--- src/rtl/updown_counter_pkg.sv ---
// Shared constants and types for the up/down counter slice.
// Used by updown_counter_n and inc_dec_n.
package updown_counter_pkg;

  localparam int unsigned WIDTH_DEFAULT = 8;
  localparam int unsigned WIDTH_MIN     = 2;
  localparam int unsigned WIDTH_MAX     = 32;

  localparam logic DIR_UP = 1'b1;
  localparam logic DIR_DN = 1'b0;

  typedef enum logic [1:0] {
    OP_HOLD,
    OP_STEP,
    OP_LOAD
  } op_e;

  // Non-reset priority: load beats a count step, which beats hold.
  function automatic op_e decode_op(input logic load, input logic en);
    if (load)    return OP_LOAD;
    else if (en) return OP_STEP;
    else         return OP_HOLD;
  endfunction

endpackage

--- src/rtl/inc_dec_n.sv ---
// Ripple incrementer/decrementer: per-bit half-adder (up) or half-subtractor (down)
// cells chained LSB to MSB; co is the carry/borrow out of the MSB.
module inc_dec_n
  import updown_counter_pkg::*;
#(
  parameter int unsigned WIDTH = WIDTH_DEFAULT
) (
  input  logic [WIDTH-1:0] a,
  input  logic             up,
  output logic [WIDTH-1:0] y,
  output logic             co
);

  always_comb begin : ripple
    logic chain;
    chain = 1'b1;
    y     = '0;
    for (int unsigned i = 0; i < WIDTH; i++) begin
      y[i] = a[i] ^ chain;
      // Carry propagates through a 1 when counting up, borrow through a 0 when down.
      chain = chain & ((up == DIR_UP) ? a[i] : ~a[i]);
    end
    co = chain;
  end

endmodule

--- src/rtl/updown_counter_n.sv ---
// Parameterised up/down counter with parallel load, carry/borrow pulse and zero flag.
// Define UPDOWN_COUNTER_SAT_EN to saturate at the ends instead of wrapping.
module updown_counter_n
  import updown_counter_pkg::*;
#(
  parameter int unsigned WIDTH = WIDTH_DEFAULT,
  parameter int unsigned INIT  = 0
) (
  input  logic             clk,
  input  logic             rst,
  input  logic             en,
  input  logic             up,
  input  logic             load,
  input  logic [WIDTH-1:0] load_val,
  output logic [WIDTH-1:0] count,
  output logic             carry,
  output logic             zero
);

  if (WIDTH < WIDTH_MIN || WIDTH > WIDTH_MAX) begin : g_bad_width
    $error("updown_counter_n: WIDTH=%0d outside %0d..%0d", WIDTH, WIDTH_MIN, WIDTH_MAX);
  end

  if ((64'(INIT) >> WIDTH) != 64'd0) begin : g_bad_init
    $error("updown_counter_n: INIT=%0d does not fit in %0d bits", INIT, WIDTH);
  end

  localparam logic [WIDTH-1:0] INIT_V = WIDTH'(INIT);

  logic [WIDTH-1:0] count_q, count_d;
  logic             carry_q, carry_d;
  logic             zero_q,  zero_d;
  logic [WIDTH-1:0] step_val;
  logic             step_co;
  op_e              op;

  inc_dec_n #(
    .WIDTH(WIDTH)
  ) u_inc_dec (
    .a (count_q),
    .up(up),
    .y (step_val),
    .co(step_co)
  );

  always_comb begin
    op      = decode_op(load, en);
    count_d = count_q;
    carry_d = 1'b0;
    case (op)
      OP_LOAD: count_d = load_val;
      OP_STEP: begin
        carry_d = step_co;
`ifdef UPDOWN_COUNTER_SAT_EN
        count_d = step_co ? count_q : step_val;
`else
        count_d = step_val;
`endif
      end
      default: count_d = count_q;
    endcase
    // Zero is derived from the next value so it registers alongside count.
    zero_d = (count_d == '0);
  end

  always_ff @(posedge clk) begin
    if (rst) begin
      count_q <= INIT_V;
      carry_q <= 1'b0;
      zero_q  <= (INIT_V == '0);
    end else begin
      count_q <= count_d;
      carry_q <= carry_d;
      zero_q  <= zero_d;
    end
  end

  assign count = count_q;
  assign carry = carry_q;
  assign zero  = zero_q;

endmodule

--- config.mk ---
export PLATFORM = ihp-sg13g2
export DESIGN_NAME = updown_counter_n
export DESIGN_NICKNAME = d
export VERILOG_FILES = /design/src/rtl/updown_counter_pkg.sv /design/src/rtl/inc_dec_n.sv /design/src/rtl/updown_counter_n.sv
export SDC_FILE = /design/constraint.sdc
export NUM_CORES = 1
export LEC_CHECK = 0
export ABC_AREA = 1
export ABC_CLOCK_PERIOD_IN_PS = 1040
export BUFFER_PORTS_ARGS = -buffer_cell sg13g2_buf_2
export CORE_AREA = 20 20 83 86
export CTS_CLUSTER_SIZE = 7
export DETAILED_ROUTE_END_ITERATION = 7
export DIE_AREA = 0 0 103 106
export HOLD_SLACK_MARGIN = 0.1
export MAX_ROUTING_LAYER = Metal4
export PLACE_DENSITY_LB_ADDON = 0.08
export SETUP_SLACK_MARGIN = 0.3
export SYNTH_ARGS = -nofsm -noshare
export SYNTH_HDL_FRONTEND = slang
export SYNTH_SLANG_ARGS = --single-unit
--- constraint.sdc ---
create_clock -name clk -period 1.04 [get_ports clk]
set_clock_uncertainty 0.15 [all_clocks]
set_input_delay 0.104 -clock clk [delete_from_list [all_inputs] [get_ports clk]]
set_output_delay 0.104 -clock clk [all_outputs]
set_load 0.1 [all_outputs]
# [Yosys cells after proc, flatten, opt, wreduce, memory -nomap -nowiden]
# Index checks and enable logic that the tools add are counted.
[op_classes] n_eq_ne=2 mux=11 bitwise_logic=23 reduce_logical=2
[ops] op="one-hot mux 8 bit (2 select lines)" n=1
[ops] op="two-way mux 1 bit" n=9
[ops] op="NOT 1 bit" n=9
[ops] op="logical NOT 8 bit" n=1
[ops] op="bitwise AND 1 bit" n=7
[ops] op="bitwise XOR 1 bit" n=7
[ops] op="equality test 2 x 1 -> 1 bit, second input constant" n=1
[ops] op="equality test 2 bit, second input constant" n=1
[ops] op="two-way mux 2 bit" n=1
[ops] op="OR reduction 2 bit" n=1
[word_totals] regBits=10 input_bits=13 out_inout_bits=10 wordCells=41

# [Logic depth before layout (Yosys ltp)]
[logic_depth] depth_word=11 depth_mapped=12 mapped_depth_nobuf=12

# [Cells and area by module]
# A second synthesis with hierarchy kept.
[unflattened] hier_cells=118 area_unflattened_um2=1487.8
[modules_own_cells] module="updown_counter_n" instances=1 cells_per_inst=75 area_each_um2=1056.0 seq_area_each_um2=489.9
[modules_own_cells] module="inc_dec_n" instances=1 cells_per_inst=43 area_each_um2=431.8 seq_area_each_um2=0.0

# [Worst setup path after synthesis]
# No wires, ideal clock.
[synth_timing] kind="reg2reg" from="register count_q[0], in the netlist count[0]" to="register zero_q, in the netlist zero" setup_ns=0.116 arrival_time_ns=1.278 required_ns=0.774 path_slack_ns=-0.504 stages_incl_launch_ff=13 path_buffers=0 period_less_slack_ns=1.544 cell_sequence="dfrbpq_1 nand2_1 nor2b_1 nand2_1 nand2_2 nand3_1 nand2_1 nand2_1 nand2_2 nand2_2 nor2_2 nand2_2 nand2_2"
[synth_via] elab_chain_cells=11 word_cells_on_any_way=17 cone_classes="mux (2); bitwise (14); reduce/logical (1)"
[synth_rtl] element="start, declared" line_no="updown_counter_n.sv:30" source="logic [WIDTH-1:0] count_q, count_d;"
[synth_rtl] element="start signal, assigned" line_no="updown_counter_n.sv:72" source="count_q <= count_d;"
[synth_rtl] element="NOT 1 bit" line_no="inc_dec_n.sv:21" source="chain = chain & ((up == DIR_UP) ? a[i] : ~a[i]);"
[synth_rtl] element="two-way mux 1 bit" line_no="inc_dec_n.sv:21"
[synth_rtl] element="bitwise AND 1 bit (6 in a row)" line_no="inc_dec_n.sv:21"
[synth_rtl] element="bitwise XOR 1 bit" line_no="inc_dec_n.sv:19" source="y[i] = a[i] ^ chain;"
[synth_rtl] element="one-hot mux 8 bit (2 select lines) (*)" line_no="updown_counter_n.sv:50" source="case (op)"
[synth_rtl] element="logical NOT 8 bit (*)" line_no="updown_counter_n.sv:63" source="zero_d = (count_d == '0);"
[synth_rtl] element="end signal, assigned" line_no="updown_counter_n.sv:70" source="zero_q <= (INIT_V == '0);"
[synth_rtl] element="end signal, assigned" line_no="updown_counter_n.sv:74" source="zero_q <= zero_d;"
[synth_rtl] element="end, declared" line_no="updown_counter_n.sv:32" source="logic zero_q, zero_d;"
# Mark *: on every way between the ends. The rest lies on a longest branch, timed or not.
# A chain may end at the register's enable or synchronous reset.

# [Worst setup path after layout]
[layout_timing] from="register count_q[0], in the netlist count[0]" to="register carry_q, in the netlist carry"
[layout_via] elab_chain_cells=9
[layout_rtl] element="NOT 1 bit" line_no="inc_dec_n.sv:21"
[layout_rtl] element="two-way mux 1 bit (*)" line_no="inc_dec_n.sv:21"
[layout_rtl] element="bitwise AND 1 bit (*) (7 in a row)" line_no="inc_dec_n.sv:21"
[layout_rtl] element="end signal, assigned" line_no="updown_counter_n.sv:73" source="carry_q <= carry_d;"
[layout_rtl] element="end, declared" line_no="updown_counter_n.sv:31" source="logic carry_q, carry_d;"
# Marked as above.

==> results.py <==
metrics = {
    "layout": {
        "nets": 223,
        "fin_cells": 209,
        "antenna_cells": 0,
        "final_util_pct": 70.4,
        "final_cell_mix": "buf_1 (43), buf_2 (21), nand2_1 (19)",
        "areaGrowthSynthToFinish_pct": 83.2,
        "layout-drive-gt1-share_pct": 36.4,
        "design_area_sq_um": 2660,
        "final_common_cell": "buf_1",
    },
    "grt": {
        "grt_util_all_layers_pct": 7.40,
        "antenna_found_initial": 0,
        "grt_pass1_wl_um": 6420,
        "gr-total-overflow": 0,
        "grt_pass1_vias": 1101,
        "grt_max_degree": 9,
    },
    "setup_path": {
        "start_kind": "flip-flop",
        "r2r-start": "count[0]",
        "critical_path_class": "reg2reg",
        "timing.critical_path.from": "count[0]",
        "worstPathRequired_ns": 0.92,
        "path_max_fanout": 7,
        "end_kind": "flip-flop",
        "crit_arrival_ns": 1.15,
    },
    "clock_network": {
        "cts_tree": "done",
        "clockBufferDepth": 2,
        "ctsRootBufferMaster": "buf_2",
        "clkSinkCount": 10,
        "cts_max_level": 1,
        "insertion_delay_ns": 0.16,
        "numCtsBuffers": 3,
        "clkTransAtPathRegs_ns": 0.07,
    },
    "route": {
        "routed_via_density": 4.93,
        "remaining_drc_errors": 0,
        "wire_per_inst_um": 18.6,
        "wl_um": 3900,
        "wl_metal3_um": 1670,
        "dr.pass1.iters": 4,
        "routed-wl-metal4_um": 114,
        "metal2Wirelength_um": 2110,
        "ant_nets": 0,
        "drtIter0Drc": 74,
        "num_vias": 1031,
    },
    "floorplan": {
        "die_h_um": 106,
        "core-area_sq_um": 3770,
        "fp.dieArea_sq_um": 10900,
        "start_util_pct": 38.4,
        "io_pins": 23,
        "tap_cells": 0,
        "fp-row-count": 16,
        "die_x_um": 103,
    },
    "place": {
        "dp.cells": 191,
        "place_area_sq_um": 1990,
        "gp_congestion": 0.600,
        "port_buffers": 22,
        "hpwl_um": 2830,
    },
    "sta": {
        "finalMaxSlewViolations": 0,
        "period_minus_slack_ns": 1.27,
        "hold_viol": 1,
        "worst_pin_slew_ns": 0.202,
        "min_period_over_period_pct": 122,
        "rsz0062_at_grt": "true",
        "slew_headroom_pct": 91.9,
        "max_freq_mhz": 785,
        "finalSetupViolCount": 7,
        "fin_ws_ns": -0.234,
        "whs_ns": -0.00218,
        "drv_fanout": 0,
    },
    "hold_path": {
        "hold_class": "in2reg",
        "min-delay-start": "rst",
    },
    "synthesis": {
        "yosysSeqAreaShare_pct": 33.8,
        "synth.ff_latch_count": 10,
        "postSynthCellCount": 120,
        "yosysWarnings": 1,
        "yosysUniqueCellTypes": 22,
        "synth_area_per_cell_sq_um": 12.1,
        "syn_area_sq_um": 1450,
    },
    "power": {
        "p_leak_nw": 94.9,
        "p_per_area_nw_per_um2": 436,
        "vdd.ir_drop.worst_mv": 5.78,
        "power.total_mw": 1.16,
    },
    "job": {
        "maxCapViolations": 0,
    },
    "run_status": {
        "status": "complete, but fails checks",
        "violations": "negative hold slack, negative setup slack",
    },
}
## final timing paths
kind	end	slack [ns]	cells past startpoint
setup / recovery	carry	-0.23	9
hold / removal	zero	-0.002	3
setup reg to reg	carry	-0.23	9
hold reg to reg	carry	0.26	3
## Yosys cell counts
cell type / number / area share, %
nand2_1: 27 / 14
inv_1: 14 / 5.3
nand3_1: 14 / 8.8
nor2_1: 13 / 6.5
dfrbpq_1: 10 / 34
a21oi_1: 9 / 5.6
nand2_2: 8 / 6.0
a22oi_1: 4 / 3.0
nor2b_1: 3 / 1.9
nand2b_1: 2 / 1.3
nand4_1: 2 / 1.5
nor2_2: 2 / 1.5
nor3_1: 2 / 1.3
xnor2_1: 2 / 2.0
buf_1: 1 / 0.50
buf_16: 1 / 3.1
buf_2: 1 / 0.63
nor2b_2: 1 / 0.88
nor3_2: 1 / 1.1
nor4_1: 1 / 0.75
o21ai_1: 1 / 0.63
tiehi: 1 / 0.50
## sequential cells by signal, summed over array words and instances, names as in the netlist
name   cells
zero       1
carry      1
count      8
## logic make-up (layout without fill, tap and decap cells)
family          Yosys count  after routing  synth area share, %
other cells               1             10                0.501
xor+xnor                  2              2                 2.00
flops                    10             10                 33.8
compound gates           14             14                 9.25
simple gates             76             76                 44.9
buf+inv                  17             97                 9.51
## power by group
| group | internal, mW | total, mW | switching (mW) |
|---|---|---|---|
| combinational | 0.215 | 0.435 | 0.220 |
| clock | 0.0684 | 0.158 | 0.0891 |
| sequential | 0.547 | 0.566 | 0.0186 |
## metal layers
metal,track usage (%),part of all wire [%],up-vias
Metal1,-,-,564
Metal2,13.6,54,448
Metal3,8.26,43,19
Metal4,0,2.9,0
Metal5,-,0,-
## worst max-delay path, stage by stage, from the launching register on
cell and delay [ns]:
dfrbpq_2 0.23, nor2_2 0.09, nand3_1 0.11, nand2_2 0.09, nand3_1 0.10, buf_1 0.10
buf_1 0.07, buf_1 0.06, buf_1 0.06, nor4_1 0.09
## per-stage QoR
stage / setup slack, ns / TNS (ns)
CTS: -0.175 / -0.656
finish: -0.234 / -0.894
floorplan: -0.279 / -0.752
global route: -0.311 / -1.58
global placement: -0.177 / -0.548
detailed placement: -0.196 / -0.600
## timing repair
item,in CTS,in global routing
resized for setup,53,13
setup buffers,12,2
hold endpoints to repair,3,3
endpoints found under the setup margin,20,20
pin swaps,10,6
## area by class of cell
| class | count | area [sq um] |
|---|---|---|
| clock buffers | 4 | 34.5 |
| fillers | 204 | 1120 |
| inverters | 14 | 78.0 |
| multi-input cells | 92 | 876 |
| flip-flops and latches | 10 | 504 |
| tie cells | 10 | 72.6 |
| repair buffers | 79 | 1090 |
Note: power is estimated with default switching activity, not from simulation.
